`src/rtl/mem_arbiter_if.sv`:
```
// Shared memory-port bundle: fetch and data requesters on one side,
// the single memory array on the other.
interface mem_arbiter_if #(
  parameter int ADDR_W = 32
);
  logic              if_req;
  logic [ADDR_W-1:0] if_addr;
  logic              if_gnt;
  logic              if_rvalid;
  logic [31:0]       if_rdata;
  logic              d_req;
  logic              d_we;
  logic [ADDR_W-1:0] d_addr;
  logic [31:0]       d_wdata;
  logic [3:0]        d_be;
  logic              d_gnt;
  logic              d_rvalid;
  logic [31:0]       d_rdata;
  logic              mem_req;
  logic              mem_we;
  logic [ADDR_W-1:0] mem_addr;
  logic [31:0]       mem_wdata;
  logic [3:0]        mem_be;
  logic [31:0]       mem_rdata;

  modport slave (
    input  if_req, if_addr,
    input  d_req, d_we, d_addr, d_wdata, d_be,
    input  mem_rdata,
    output if_gnt, if_rvalid, if_rdata,
    output d_gnt, d_rvalid, d_rdata,
    output mem_req, mem_we, mem_addr, mem_wdata, mem_be
  );

  modport master (
    output if_req, if_addr,
    output d_req, d_we, d_addr, d_wdata, d_be,
    output mem_rdata,
    input  if_gnt, if_rvalid, if_rdata,
    input  d_gnt, d_rvalid, d_rdata,
    input  mem_req, mem_we, mem_addr, mem_wdata, mem_be
  );
endinterface

```
`src/rtl/mem_arbiter.sv`:
```
// Fetch/data arbiter and latency sequencer for the shared memory port.
// Optional fetch starvation guard: define ARB_STARVE_GUARD_EN.
module mem_arbiter #(
  parameter int ADDR_W     = 32,
  parameter int MEM_LAT    = 2,
  parameter int STARVE_MAX = 4
) (
  input logic           clk,
  input logic           rst_n,
  mem_arbiter_if.slave  bus
);

  typedef enum logic [1:0] {
    IDLE,
    WAIT,
    RESP
  } state_e;

  localparam logic [2:0] LAT_M1 = 3'(MEM_LAT - 1);

  state_e      state_q, state_d;
  logic [2:0]  cnt_q, cnt_d;
  logic        own_d_q, own_d_d;
  logic        st_q, st_d;
  logic        if_rv_q, if_rv_d;
  logic        d_rv_q, d_rv_d;
  logic [31:0] if_rd_q, if_rd_d;
  logic [31:0] d_rd_q, d_rd_d;

  logic              idle;
  logic              force_if;
  logic              gnt_d;
  logic              gnt_i;
  logic              issue;
  logic [ADDR_W-1:0] addr_sel;

  // Gated by rst_n so grants and strobes drop the instant reset asserts.
  assign idle  = rst_n && (state_q == IDLE);
  assign gnt_d = idle && bus.d_req && !force_if;
  assign gnt_i = idle && bus.if_req && !gnt_d;
  assign issue = gnt_d || gnt_i;

`ifdef ARB_STARVE_GUARD_EN
  localparam int SC_W = $clog2(STARVE_MAX + 1);

  logic [SC_W-1:0] sc_q, sc_d;

  assign force_if = bus.if_req && (sc_q == SC_W'(STARVE_MAX));

  always_comb begin
    sc_d = sc_q;
    if (idle) begin
      if (gnt_i || !bus.if_req) begin
        sc_d = '0;
      end else if (gnt_d) begin
        sc_d = sc_q + 1'b1;
      end
    end
  end

  always_ff @(posedge clk or negedge rst_n) begin
    if (!rst_n) begin
      sc_q <= '0;
    end else begin
      sc_q <= sc_d;
    end
  end
`else
  logic starve_unused;
  assign starve_unused = (STARVE_MAX != 0);
  assign force_if      = 1'b0;
`endif

  always_comb begin
    state_d = state_q;
    cnt_d   = cnt_q;
    own_d_d = own_d_q;
    st_d    = st_q;
    if_rv_d = 1'b0;
    d_rv_d  = 1'b0;
    if_rd_d = if_rd_q;
    d_rd_d  = d_rd_q;
    unique case (state_q)
      IDLE: begin
        if (issue) begin
          own_d_d = gnt_d;
          st_d    = gnt_d && bus.d_we;
          cnt_d   = LAT_M1;
          state_d = (MEM_LAT > 1) ? WAIT : RESP;
        end
      end
      WAIT: begin
        cnt_d = cnt_q - 1'b1;
        if (cnt_q <= 3'd1) begin
          state_d = RESP;
        end
      end
      RESP: begin
        state_d = IDLE;
        if (own_d_q) begin
          d_rv_d = 1'b1;
          d_rd_d = st_q ? 32'h0 : bus.mem_rdata;
        end else begin
          if_rv_d = 1'b1;
          if_rd_d = bus.mem_rdata;
        end
      end
      default: state_d = IDLE;
    endcase
  end

  always_ff @(posedge clk or negedge rst_n) begin
    if (!rst_n) begin
      state_q <= IDLE;
      cnt_q   <= '0;
      own_d_q <= 1'b0;
      st_q    <= 1'b0;
      if_rv_q <= 1'b0;
      d_rv_q  <= 1'b0;
      if_rd_q <= '0;
      d_rd_q  <= '0;
    end else begin
      state_q <= state_d;
      cnt_q   <= cnt_d;
      own_d_q <= own_d_d;
      st_q    <= st_d;
      if_rv_q <= if_rv_d;
      d_rv_q  <= d_rv_d;
      if_rd_q <= if_rd_d;
      d_rd_q  <= d_rd_d;
    end
  end

  assign addr_sel = gnt_d ? bus.d_addr : bus.if_addr;

  assign bus.if_gnt    = gnt_i;
  assign bus.d_gnt     = gnt_d;
  assign bus.mem_req   = issue;
  assign bus.mem_we    = gnt_d && bus.d_we;
  assign bus.mem_addr  = issue ? addr_sel : '0;
  assign bus.mem_wdata = gnt_d ? bus.d_wdata : 32'h0;
  assign bus.mem_be    = gnt_d ? bus.d_be : (gnt_i ? 4'hF : 4'h0);

  assign bus.if_rvalid = if_rv_q;
  assign bus.if_rdata  = if_rd_q;
  assign bus.d_rvalid  = d_rv_q;
  assign bus.d_rdata   = d_rd_q;

endmodule

```
`src/flat_wrapper.sv`:
```
// flat-port wrapper written by rule: the top's interface ports become plain ports
module mem_arbiter_flat 
#(
  parameter int ADDR_W     = 32,
  parameter int MEM_LAT    = 2,
  parameter int STARVE_MAX = 4
)
  (clk, rst_n, bus_if_req, bus_if_addr, bus_d_req, bus_d_we, bus_d_addr, bus_d_wdata, bus_d_be, bus_mem_rdata, bus_if_gnt, bus_if_rvalid, bus_if_rdata, bus_d_gnt, bus_d_rvalid, bus_d_rdata, bus_mem_req, bus_mem_we, bus_mem_addr, bus_mem_wdata, bus_mem_be);
  mem_arbiter_if #(.ADDR_W(ADDR_W)) bus_i ();
  input logic clk;
  input logic rst_n;
  input wire logic [$bits(bus_i.if_req)-1:0] bus_if_req;
  input wire logic [$bits(bus_i.if_addr)-1:0] bus_if_addr;
  input wire logic [$bits(bus_i.d_req)-1:0] bus_d_req;
  input wire logic [$bits(bus_i.d_we)-1:0] bus_d_we;
  input wire logic [$bits(bus_i.d_addr)-1:0] bus_d_addr;
  input wire logic [$bits(bus_i.d_wdata)-1:0] bus_d_wdata;
  input wire logic [$bits(bus_i.d_be)-1:0] bus_d_be;
  input wire logic [$bits(bus_i.mem_rdata)-1:0] bus_mem_rdata;
  output wire logic [$bits(bus_i.if_gnt)-1:0] bus_if_gnt;
  output wire logic [$bits(bus_i.if_rvalid)-1:0] bus_if_rvalid;
  output wire logic [$bits(bus_i.if_rdata)-1:0] bus_if_rdata;
  output wire logic [$bits(bus_i.d_gnt)-1:0] bus_d_gnt;
  output wire logic [$bits(bus_i.d_rvalid)-1:0] bus_d_rvalid;
  output wire logic [$bits(bus_i.d_rdata)-1:0] bus_d_rdata;
  output wire logic [$bits(bus_i.mem_req)-1:0] bus_mem_req;
  output wire logic [$bits(bus_i.mem_we)-1:0] bus_mem_we;
  output wire logic [$bits(bus_i.mem_addr)-1:0] bus_mem_addr;
  output wire logic [$bits(bus_i.mem_wdata)-1:0] bus_mem_wdata;
  output wire logic [$bits(bus_i.mem_be)-1:0] bus_mem_be;
  assign bus_i.if_req = bus_if_req;
  assign bus_i.if_addr = bus_if_addr;
  assign bus_i.d_req = bus_d_req;
  assign bus_i.d_we = bus_d_we;
  assign bus_i.d_addr = bus_d_addr;
  assign bus_i.d_wdata = bus_d_wdata;
  assign bus_i.d_be = bus_d_be;
  assign bus_i.mem_rdata = bus_mem_rdata;
  assign bus_if_gnt = bus_i.if_gnt;
  assign bus_if_rvalid = bus_i.if_rvalid;
  assign bus_if_rdata = bus_i.if_rdata;
  assign bus_d_gnt = bus_i.d_gnt;
  assign bus_d_rvalid = bus_i.d_rvalid;
  assign bus_d_rdata = bus_i.d_rdata;
  assign bus_mem_req = bus_i.mem_req;
  assign bus_mem_we = bus_i.mem_we;
  assign bus_mem_addr = bus_i.mem_addr;
  assign bus_mem_wdata = bus_i.mem_wdata;
  assign bus_mem_be = bus_i.mem_be;
  mem_arbiter #(.ADDR_W(ADDR_W), .MEM_LAT(MEM_LAT), .STARVE_MAX(STARVE_MAX)) u_core (.clk(clk), .rst_n(rst_n), .bus(bus_i));
endmodule
```
`config.mk`:
```
export PLATFORM = ihp-sg13g2
export DESIGN_NAME = mem_arbiter_flat
export DESIGN_NICKNAME = d
export VERILOG_FILES = /design/src/rtl/mem_arbiter_if.sv /design/src/rtl/mem_arbiter.sv /design/src/flat_wrapper.sv
export SDC_FILE = /design/constraint.sdc
export NUM_CORES = 1
export LEC_CHECK = 0
export BUFFER_PORTS_ARGS = -buffer_cell sg13g2_buf_2
export CORE_UTILIZATION = 49
export CTS_BUF_LIST = sg13g2_buf_2 sg13g2_buf_4 sg13g2_buf_8
export CTS_CLUSTER_DIAMETER = 80
export DETAILED_ROUTE_END_ITERATION = 6
export GPL_ROUTABILITY_DRIVEN = 0
export MAX_ROUTING_LAYER = Metal4
export PLACE_DENSITY = 0.9
export REMOVE_ABC_BUFFERS = 1
export SETUP_SLACK_MARGIN = 0.1
export SLEW_MARGIN = 10
export SYNTH_ARGS = -nofsm -noshare
export SYNTH_HDL_FRONTEND = slang
export SYNTH_SLANG_ARGS = --single-unit
```
`constraint.sdc`:
```
create_clock -name clk -period 2.45 [get_ports clk]
set_clock_uncertainty 0.05 [all_clocks]
set_input_delay 0.3675 -clock clk [delete_from_list [all_inputs] [get_ports clk]]
set_output_delay 0.3675 -clock clk [all_outputs]
set_load 0.02 [all_outputs]
```
=== Word-level counts from Yosys, hierarchy flattened ===
Index checks and enable logic that the tools add are counted.

* Add/subtract/negate cells: 1
* Bitwise operators: 1
* Multiplexer cells: 15
* Reductions and logical operators: 14
* Magnitude comparators: 1
* Eq/ne operators: 4

{| class="wikitable"
|+ Operator list
! operator !! count
|-
| two-way mux 32 bit || 4
|-
| AND reduction 2 bit || 5
|-
| two-way mux 4 bit || 2
|-
| case mux 3 bit (2 select lines) || 1
|-
| logical AND 1 bit || 5
|-
| two-way mux 1 bit || 4
|-
| two-way mux 2 bit || 2
|-
| inequality test 2 x 1 -> 1 bit (second input constant) || 2
|-
| case mux 2 bit (2 select lines) || 1
|-
| less-or-equal comparator 3 x 1 -> 1 bit (second input constant) || 1
|-
| two-way mux 3 bit || 1
|-
| subtractor 3 x 1 -> 3 bit (second input constant) || 1
|-
| equality test 2 x 1 -> 1 bit (second input constant) || 1
|-
| equality test 2 bit (second input constant) || 1
|-
| logical NOT 2 bit || 1
|-
| nonzero test 2 bit || 1
|-
| logical NOT 1 bit || 1
|-
| logical OR 1 bit || 1
|-
| NOT 1 bit || 1
|}

* Register bits after elaboration: 73
* Bits of input ports: 137
* Output and inout bits: 138
* Word-level logic and storage cells: 44

=== Depth between registers and ports, before layout ===
Gate-level depths: netlist (run 1).

* Word-level depth: 8
* Gate-level depth with buffers: 7
* Mapped depth without buffers: 4

=== Worst setup path before layout (run 1) ===
No wires, ideal clock.

* Kind: in2out
* From: input rst_n
* To: output bus_mem_addr[10]
* Arrival: 1045 ps
* Cell stages on the path: 6
* Data required time: 2033 ps
* Setup slack: 988 ps
* Buffers on the path: 3
* Cell sequence: nor2b_1 buf_2 nand3_1 buf_4 buf_4 o21ai_1

* Cells in the longest elaborated chain, start to end: 6
* Elaborated cells between the ends (all ways): 8
* Those cells by class: mux (2); reduce/logical (6)

{| class="wikitable"
|+ Ends and longest elaborated chain
! element !! RTL line !! text
|-
| from (decl) || flat_wrapper.sv:11 || <nowiki>input logic rst_n;</nowiki>
|-
| logical AND 1 bit * || mem_arbiter.sv:38 || <nowiki>assign idle = rst_n && (state_q == IDLE);</nowiki>
|-
| logical AND 1 bit || mem_arbiter.sv:39 || <nowiki>assign gnt_d = idle && bus.d_req && !force_if;</nowiki>
|-
| logical NOT 1 bit || mem_arbiter.sv:40 || <nowiki>assign gnt_i = idle && bus.if_req && !gnt_d;</nowiki>
|-
| logical AND 1 bit || mem_arbiter.sv:40 ||
|-
| logical OR 1 bit || mem_arbiter.sv:41 || <nowiki>assign issue = gnt_d || gnt_i;</nowiki>
|-
| two-way mux 32 bit * || mem_arbiter.sv:140 || <nowiki>assign bus.mem_addr = issue ? addr_sel : '0;</nowiki>
|-
| to (decl) || flat_wrapper.sv:28 || <nowiki>output wire logic [$bits(bus_i.mem_addr)-1:0] bus_mem_addr;</nowiki>
|}

Every way passes the cells marked *; elsewhere a longest branch is shown, timed or not.

=== Worst setup path in the final report (run 1) ===
* From: register u_core.state_q[0]
* To: output bus_mem_addr[11]

* Cells in the longest elaborated chain, start to end: 7
* Elaborated cells between the ends (all ways): 9
* Those cells by class: mux (2); reduce/logical (7)

{| class="wikitable"
|+ Ends and longest elaborated chain
! element !! RTL line !! text
|-
| from (decl) || mem_arbiter.sv:21 || <nowiki>state_e state_q, state_d;</nowiki>
|-
| from (signal assigned) || mem_arbiter.sv:123 || <nowiki>state_q <= state_d;</nowiki>
|-
| logical NOT 2 bit * || mem_arbiter.sv:38 ||
|-
| logical AND 1 bit * || mem_arbiter.sv:38 ||
|-
| logical AND 1 bit || mem_arbiter.sv:39 ||
|-
| logical NOT 1 bit || mem_arbiter.sv:40 ||
|-
| logical AND 1 bit || mem_arbiter.sv:40 ||
|-
| logical OR 1 bit || mem_arbiter.sv:41 ||
|-
| two-way mux 32 bit * || mem_arbiter.sv:140 ||
|}

Marked as above.

==> results.txt, run 1 <==
drt total wl: 21510 µm
Unique masters post-synth: 26
Worst R2R End: u_core.bus.if_rdata[4]$_DFFE_PN0P_
YS warnings: 1
DR WL Metal3: 11150 µm
status: finished with violations
CTS hold repair buffers: 0
Worst Tran Pin Value: 0.3685 ns
cells along the critical path: nor2b_1, buf_1, buf_1, buf_1, nand4_1, o21ai_1, buf_2
FF+latch area: 3576 µm²
violated checks: fanout limit
Die Width: 152.8 µm
CTS HTree Levels: 4
Post-CTS Setup Inserts: 0
Area Growth Syn to Fin: 43.27%
#FFs+latches synth: 73
initial core utilization: 51.17%
Detail Route Metal4 WL: 922 µm
core footprint: 13280 µm²
WHS Endpoint: u_core.bus.d_rdata[23]$_DFFE_PN0P_
worst hold stages: 3
peak supply drop: 12.57 mV
Final setup viols: 0
CTS tree: done
worst setup margin: 0.4343 ns
Min-Delay Path Class: in2reg
Tmin final: 2.016 ns
HP Start: bus_mem_rdata[23]
RSZ-0062 raised after global routing: false
Lkg Pwr: 309.7 nW
TritonCTS Buffers: 17
io pins: 275
sequential-to-total area share from yosys stat: 52.62%
flop2flop setup slack: 1.01 ns
CTS max path bufs: 2
critical path arrival: 1.60 ns
Startpoint Class: flop
Final Power: 5.009 mW
CP Max Fanout: 8
die extent in y: 152.8 µm
detailed placer's ending HPWL: 18260 µm
Power Density: 514.4 nW/µm²
fin nets: 853
share of cells above drive strength 1: 41.61%
FF-to-FF Start: u_core.state_q[1]$_DFFE_PN0P_
multi-input logic area: 2604 µm²
Clk pin slew, worst setup/hold paths: 0.03 ns
Max Slew Vio Count: 0
Final Cycle Share: 82.28%
routed via count: 4101
Setup CP Type: reg2out
Overflow after GRT: 0
total die area: 23340 µm²
Iter 0 DRT Violations: 369
pre-CTS WS: 0.4729 ns
final hold vios: 0
Vias/cell: 5.688
Mapped Cells: 400
clk root buf: buf_4
crit path buf inv count: 4
pin count of the biggest net entering global routing: 17
Routed Metal2 length: 9445 µm
Skew-Pair Late Insertion Delay: 0.33 ns
max-fanout violation count: 1
Worst Path Required: 2.03 ns
Routed Antenna Nets: 0
fillers: 552
vias in the first global route: 4132
top_reg_cell synth: dfrbpq_1
Routed WL per cell: 29.84 µm
first-pass GRT wire length: 31900 µm
clk sinks: 73
synthesized area: 6797 µm²
syn avg cell area: 16.99 µm²
Max Cap Viol: 0
Inserted Diodes: 0
initial antenna violation count: 0
Port Buf Inserts: 274
DR DRC count: 0
Tap Cells: 0
Rows: 30
Crit path max-delay family: buffers and inverters
cell count of the worst reg-to-reg path: 5
Slowest cell on crit path: dfrbpq_1
crit end category: output pin
drt first pass iters: 5
Slew headroom: 85.30%
PostCTS Resize Cnt: 0
Max Clock Freq: 0.4961 GHz
GRT Total Usage: 17.22%
CP dominant cell by count: buf_1
CP max stage delay: 0.22 ns
area by class of cell:
type                            count  share of cell area [%]
Inverter                           39                   2.441
Clock inverter                      7                  0.3913
Clock buffer                       17                   4.025
Multi-Input combinational cell    256                   26.74
Sequential cell                    73                   36.72
Timing Repair Buffer              329                   29.68
sequential cells by signal, indices dropped and copies added, names as in the netlist:
signal                cells
u_core.bus.d_rdata       32
u_core.bus.if_rdata      32
u_core.cnt_q              3
u_core.state_q            2
u_core.bus.d_rvalid       1
u_core.bus.if_rvalid      1
u_core.own_d_q            1
u_core.st_q               1
cell usage after synthesis, types with 3 or more instances:
| cell type | number | area share, % |
|---|---|---|
| buf_4 | 4 | 0.85 |
| and2_1 | 33 | 4.4 |
| o21ai_1 | 71 | 9.5 |
| nor3_1 | 3 | 0.40 |
| inv_1 | 37 | 3.0 |
| dfrbpq_1 | 73 | 53 |
| nand2_1 | 66 | 7.0 |
| buf_8 | 6 | 2.1 |
| a21o_1 | 5 | 0.93 |
| buf_1 | 17 | 1.8 |
| mux2_1 | 32 | 8.5 |
| buf_2 | 3 | 0.40 |
| nand4_1 | 33 | 5.3 |
worst max-delay path by stage:
stage                                              from          endpoint  slack (ns)  cells past startpoint
after global routing      u_core.state_q[0]$_DFFE_PN0P_  bus_mem_addr[11]        0.28                      7
final                     u_core.state_q[0]$_DFFE_PN0P_  bus_mem_addr[11]        0.43                      7
after global placement                            rst_n  bus_mem_addr[11]        0.53                      8
after floorplan                                   rst_n   bus_mem_addr[0]       -0.66                      3
after detailed placement                          rst_n  bus_mem_addr[11]        0.47                      8
after CTS                 u_core.state_q[0]$_DFFE_PN0P_  bus_mem_addr[11]        0.44                      7
metrics by stage:
step | TNS [ns] | hold WS [ns] | std cells | instance area [µm²] | utilization (%)
after detailed placement | 0 | 0.2254 | 697 | 9308 | 70.08
after CTS | 0 | 0.1513 | 721 | 9738 | 73.32
final | 0 | 0.1702 | 721 | 9738 | 73.32
after floorplan | -42.89 | 0.2232 | 368 | 6418 | -
after global routing | 0 | 0.1414 | 721 | 9738 | 73.32
after global placement | 0 | 0.2209 | 697 | 9308 | 70.08
power by group:
part	total, mW	internal [mW]	switching [mW]
combinational	1.66	0.690	0.970
clock	0.807	0.499	0.307
sequential	2.54	2.33	0.210
total	5.01	3.52	1.49
per-layer routing:
layer   vias up  global-route usage, %  share of wire (%)
Metal4        0                 0.6841                4.3
Metal5        -                      -                  0
Metal3      163                  21.77                 52
Metal1     2040                      -                  -
Metal2     1898                  27.80                 44
cells in the final DEF, fill, tap and decap left out, types with 2 or more instances in the layout:
cell type / instances
a21o_1: 5
and2_1: 33
buf_1: 52
buf_2: 277
buf_8: 16
dfrbpq_1: 73
inv_1: 44
inv_8: 2
mux2_1: 32
nand2_1: 66
nand4_1: 33
nor2b_1: 2
nor3_1: 3
o21ai_1: 71
or3_1: 2
worst reg2reg max path, stage delays in order, from the launching register on:
cell	delay (ns)
dfrbpq_1	0.28
inv_8	0.06
nor3_2	0.32
buf_2	0.25
buf_2	0.19
mux2_1	0.19
kinds of logic after synthesis:
kind of cell,synth area share (%)
compound gates,10.54
buf+inv,9.076
flops,52.62
mux,8.542
simple gates,19.22
Note: power is estimated with default switching activity, not from simulation.
==> run 2, diff against run 1 <==
--- a/config.mk
+++ b/config.mk
@@ -5,14 +5,15 @@
 export SDC_FILE = /design/constraint.sdc
 export NUM_CORES = 1
 export LEC_CHECK = 0
+export ABC_AREA = 1
 export BUFFER_PORTS_ARGS = -buffer_cell sg13g2_buf_2
-export CORE_UTILIZATION = 49
+export CORE_UTILIZATION = 41
 export CTS_BUF_LIST = sg13g2_buf_2 sg13g2_buf_4 sg13g2_buf_8
 export CTS_CLUSTER_DIAMETER = 80
 export DETAILED_ROUTE_END_ITERATION = 6
 export GPL_ROUTABILITY_DRIVEN = 0
 export MAX_ROUTING_LAYER = Metal4
-export PLACE_DENSITY = 0.9
+export PLACE_DENSITY = 0.8
 export REMOVE_ABC_BUFFERS = 1
 export SETUP_SLACK_MARGIN = 0.1
 export SLEW_MARGIN = 10
==> constraint.sdc (replaced) <==
create_clock -name clk -period 1.8 [get_ports clk]
set_clock_uncertainty 0.05 [all_clocks]
set_input_delay 0.27 -clock clk [delete_from_list [all_inputs] [get_ports clk]]
set_output_delay 0.27 -clock clk [all_outputs]
set_load 0.02 [all_outputs]
==> results.txt, run 2 <==
status: finished with violations
violated checks: fanout limit
routed via count: 3893
initial antenna violation count: 0
Routed Antenna Nets: 0
final hold vios: 0
initial core utilization: 42.20%
cells along the critical path: inv_1, nand3_1, nor2_2, buf_1, buf_2, nand2_1, a21oi_1, buf_2
drt first pass iters: 4
Vias/cell: 5.240
Max Clock Freq: 0.6210 GHz
DR DRC count: 0
Mapped Cells: 405
top_reg_cell synth: dfrbpq_1
fin nets: 875
most area-consuming cells after synthesis: dfrbpq_1 (53%), nand2_1 (8.2%), mux2_1 (7.9%)
commonest non-fill, non-tap cells in the layout: buf_2 (283), nand2_1 (71), dfrbpq_1 (71), inv_1 (52), buf_1 (52)
CTS HTree Levels: 4
syn avg cell area: 16.53 µm²
Power Density: 727.7 nW/µm²
CP dominant cell by count: buf_2
YS warnings: 1
#FFs+latches synth: 73
total die area: 26500 µm²
Max Cap Viol: 0
detailed placer's ending HPWL: 18010 µm
Startpoint Class: flop
Final Cycle Share: 89.47%
flop2flop setup slack: 0.52 ns
CTS tree: done
max-fanout violation count: 1
Synth top area share: 53.41%
critical path arrival: 1.29 ns
Worst Tran Pin Value: 0.3230 ns
Setup CP Type: reg2out
Overflow after GRT: 0
synthesized area: 6695 µm²
Area Growth Syn to Fin: 48.46%
sequential-to-total area share from yosys stat: 53.41%
clk root buf: buf_4
Tap Cells: 0
Synth area leader: dfrbpq_1
Slowest cell on crit path: dfrbpq_2
Routed WL per cell: 28.73 µm
FF-to-FF Start: u_core.state_q[1]$_DFFE_PN0P_
Clk pin slew, worst setup/hold paths: 0.03 ns
Die Width: 162.8 µm
Rows: 33
first-pass GRT wire length: 30770 µm
Worst Path Required: 1.48 ns
crit end category: output pin
Min-Delay Path Class: in2reg
commonest non-fill, non-tap cell in the layout: buf_2
drt total wl: 21340 µm
Tmin final: 1.610 ns
TritonCTS Buffers: 17
CTS hold repair buffers: 0
setup TNS: 0 ns
CP max stage delay: 0.20 ns
Final setup viols: 0
HP Start: bus_mem_rdata[13]
RSZ-0062 raised after global routing: true
GRT Total Usage: 14.78%
die extent in y: 162.8 µm
pin count of the biggest net entering global routing: 17
Unique masters post-synth: 20
Crit path max-delay family: buffers and inverters
Iter 0 DRT Violations: 191
Port Buf Inserts: 274
share of cells above drive strength 1: 44.28%
Setup crit start: u_core.state_q[0]$_DFFE_PN0P_
Skew-Pair Late Insertion Delay: 0.33 ns
Lkg Pwr: 453.1 nW
fillers: 787
Hold WS: 0.06701 ns
crit path buf inv count: 4
peak supply drop: 5.673 mV
clk sinks: 73
CTS max path bufs: 2
core footprint: 15870 µm²
most numerous cell in the Yosys netlist: nand2_1
CP Max Fanout: 6
vias in the first global route: 4206
Max Slew Vio Count: 0
io pins: 275
list of most frequent post-synthesis cells: nand2_1 (76), dfrbpq_1 (73), inv_1 (45)
Slew headroom: 87.12%
Inserted Diodes: 0
## run 2: path summary, 6_finish.rpt
kind                                                       endpoint  cells after the start
worst max register to register   u_core.bus.if_rdata[7]$_DFFE_PN0P_                      5
max in group asynchronous        u_core.bus.d_rdata[26]$_DFFE_PN0P_                      6
min in group asynchronous       u_core.bus.if_rdata[29]$_DFFE_PN0P_                      2
worst max-delay path                               bus_mem_addr[25]                      8
worst min-delay path             u_core.bus.d_rdata[13]$_DFFE_PN0P_                      3
worst min register to register              u_core.st_q$_DFFE_PN0P_                      2
## run 2: tightest hold or removal path, cell delays in order
cell,delay (ns)
buf_2,0.06
nand3_1,0.04
o21ai_1,0.04
## run 2: metal layers
layer,up-vias,part of all wire [%],GRT usage [%],routed length [µm]
Metal5,-,0,-,0
Metal4,0,1.4,0.06938,308
Metal3,69,55,20.33,11640
Metal2,1775,44,22.25,9395
Metal1,2049,-,-,-
## run 2: power by group
group          total (mW)  switching (mW)  internal [mW]
clock network        1.11           0.431          0.680
registers            3.52           0.272           3.24
logic                2.60            1.49           1.11
## run 2: per-stage QoR
stage          power, mW  cells  setup slack [ns]  instance area [µm²]  util (%)
6_report           7.233    743            0.1896                 9939     62.64
3_5_place_dp       6.065    711            0.1988                 9299     58.60
5_1_grt            7.598    743           0.08568                 9939     62.64
2_1_floorplan      4.848    377           -0.3027                 6358         -
3_3_place_gp       5.981    711            0.2805                 9299     58.60
4_1_cts            7.200    740            0.1037                 9780     61.64
## run 2: layout make-up
cell class	count	area (µm²)	share of cell area, %
sequential	73	3580	36.02
timing repair buffer	342	3092	31.11
multi-input combinational	258	2582	25.98
clock buffer	17	391.9	3.943
inverter	46	255.8	2.574
clock inverter	7	38.10	0.3834
## run 2: cell families (layout without fill, tap and decap cells)
family / count (synthesis) / after routing / share of synthesized area [%]
compound gates: 72 / 72 / 9.756
xor+xnor: 1 / 1 / 0.2168
buf+inv: 74 / 412 / 8.862
flops: 73 / 73 / 53.41
mux: 32 / 32 / 8.753
simple gates: 153 / 153 / 19.00
## run 2: timing repair
action / 4_1_cts / 5_1_grt
endpoints found under the hold margin: 0 / 0
setup endpoints to repair: 48 / 45
pin swaps: 3 / 5
setup buffers: 5 / 3
gates resized for setup: 2 / 28
==> run 3, diff against run 2 <==
--- a/config.mk
+++ b/config.mk
@@ -7,13 +7,15 @@
 export LEC_CHECK = 0
 export ABC_AREA = 1
 export BUFFER_PORTS_ARGS = -buffer_cell sg13g2_buf_2
-export CORE_UTILIZATION = 41
+export CELL_PAD_IN_SITES_DETAIL_PLACEMENT = 0
+export CELL_PAD_IN_SITES_GLOBAL_PLACEMENT = 1
+export CORE_UTILIZATION = 30
 export CTS_BUF_LIST = sg13g2_buf_2 sg13g2_buf_4 sg13g2_buf_8
 export CTS_CLUSTER_DIAMETER = 80
 export DETAILED_ROUTE_END_ITERATION = 6
 export GPL_ROUTABILITY_DRIVEN = 0
 export MAX_ROUTING_LAYER = Metal4
-export PLACE_DENSITY = 0.8
+export PLACE_DENSITY_LB_ADDON = 0.1
 export REMOVE_ABC_BUFFERS = 1
 export SETUP_SLACK_MARGIN = 0.1
 export SLEW_MARGIN = 10
==> results.txt, run 3 (same netlist as run 2, synthesis figures left out) <==
Clk pin slew, worst setup/hold paths: 0.03 ns
crit end category: output pin
Vias/cell: 5.035
die extent in y: 184.4 µm
Inserted Diodes: 0
commonest non-fill, non-tap cell in the layout: buf_2
peak supply drop: 3.942 mV
Max Slew Vio Count: 0
Slew headroom: 89.32%
pin count of the biggest net entering global routing: 17
violated checks: fanout limit
CP dominant cell by count: buf_2
Min-Delay Path Class: in2reg
initial antenna violation count: 0
Max Cap Viol: 0
Skew-Pair Late Insertion Delay: 0.22 ns
DR DRC count: 0
cells along the critical path: buf_2, inv_1, nor3_2, nand2_2, buf_2, buf_1, nand2_1, a21oi_1, buf_2
Overflow after GRT: 0
Final Cycle Share: 87.77%
Hold WS: 0.1776 ns
crit path buf inv count: 5
critical path arrival: 1.26 ns
Final setup viols: 0
Crit path max-delay family: buffers and inverters
drt first pass iters: 4
CP Max Fanout: 8
CTS max path bufs: 2
core footprint: 21940 µm²
detailed placer's ending HPWL: 18380 µm
RSZ-0062 raised after global routing: false
TritonCTS Buffers: 17
commonest non-fill, non-tap cells in the layout: buf_2 (279), nand2_1 (75), dfrbpq_1 (73), buf_1 (53), inv_1 (52)
Die Width: 184.4 µm
Power Density: 728.4 nW/µm²
CTS tree: done
fillers: 1377
fin nets: 870
clk root buf: buf_8
Cell Area, Placed: 9313 µm²
Worst Tran Pin Value: 0.2677 ns
post-route design area: 9816 µm²
Routed WL per cell: 28.92 µm
initial core utilization: 30.52%
Max Clock Freq: 0.6330 GHz
drt total wl: 21350 µm
Slowest cell on crit path: nor3_2
clk sinks: 73
Tap Cells: 0
CTS HTree Levels: 4
Tmin final: 1.580 ns
Port Buf Inserts: 274
Lkg Pwr: 817.8 nW
share of cells above drive strength 1: 42.01%
total die area: 34000 µm²
status: finished with violations
CP max stage delay: 0.14 ns
routed via count: 3716
Area Growth Syn to Fin: 46.61%
io pins: 275
Setup CP Type: in2out
Rows: 39
Worst Path Required: 1.48 ns
vias in the first global route: 4081
Routed Antenna Nets: 0
Startpoint Class: input port
GRT Total Usage: 11.40%
Iter 0 DRT Violations: 130
max-fanout violation count: 1
final hold vios: 0
first-pass GRT wire length: 30480 µm
==> run 3: final timing paths <==
path                                                   start  slack [ns]                                  end  cells past startpoint
max in group asynchronous                              rst_n        0.44    u_core.bus.d_rdata[2]$_DFFE_PN0P_                      6
min                                        bus_mem_rdata[22]        0.18   u_core.bus.d_rdata[22]$_DFFE_PN0P_                      3
min in group asynchronous                              rst_n        0.25  u_core.bus.if_rdata[18]$_DFFE_PN0P_                      1
max                                                    rst_n        0.22                     bus_mem_addr[19]                      9
max reg2reg                    u_core.state_q[0]$_DFFE_PN0P_        0.58              u_core.st_q$_DFFE_PN0P_                      7
min reg2reg                u_core.bus.d_rdata[0]$_DFFE_PN0P_        0.24    u_core.bus.d_rdata[0]$_DFFE_PN0P_                      2
==> run 3: worst reg2reg max path, delay by kind of cell (launching register included) <==
family        cells  stage delay [ns]
simple gates      4             0.45
buf+inv           3             0.37
flops             1             0.22
==> run 3: metrics by stage <==
stage	setup TNS [ns]	instances	power [mW]	setup WS [ns]	utilization, %
2_1_floorplan	-11.21	377	4.848	-0.3027	-
3_3_place_gp	0	707	6.055	0.1456	42.46
3_5_place_dp	0	707	6.062	0.1063	42.46
4_1_cts	0	731	7.215	0.1439	44.47
5_1_grt	0	738	7.532	0.09169	44.75
6_report	0	738	7.149	0.2201	44.75
==> run 3: layer usage <==
metal	vias up	part of all wire (%)	routed length (µm)	track usage, %
Metal5	-	0	0	-
Metal4	0	0.73	155	0
Metal3	20	50	10750	14.80
Metal2	1659	49	10440	18.42
Metal1	2037	-	-	-
==> run 3: layout make-up <==
type	instances	area (µm²)	share of cell area, %
sequential	73	3576	36.43
timing repair buffer	337	3016	30.72
multi-input combinational	258	2529	25.77
clock buffer	17	401.0	4.085
inverter	46	255.8	2.606
clock inverter	7	38.10	0.3882
==> run 3: power breakdown <==
group / total, mW / switching, mW / internal, mW
registers: 3.50 / 0.257 / 3.24
logic: 2.52 / 1.43 / 1.09
clock network: 1.13 / 0.430 / 0.697
total: 7.15 / 2.12 / 5.03
==> run 3: what timing repair did <==
item,4_1_cts,5_1_grt
pin swaps,0,3
hold buffers,0,0
endpoints found under the setup margin,2,33
gates resized for setup,1,1
hold endpoints to repair,0,0
gates cloned,0,0
setup buffers,0,7
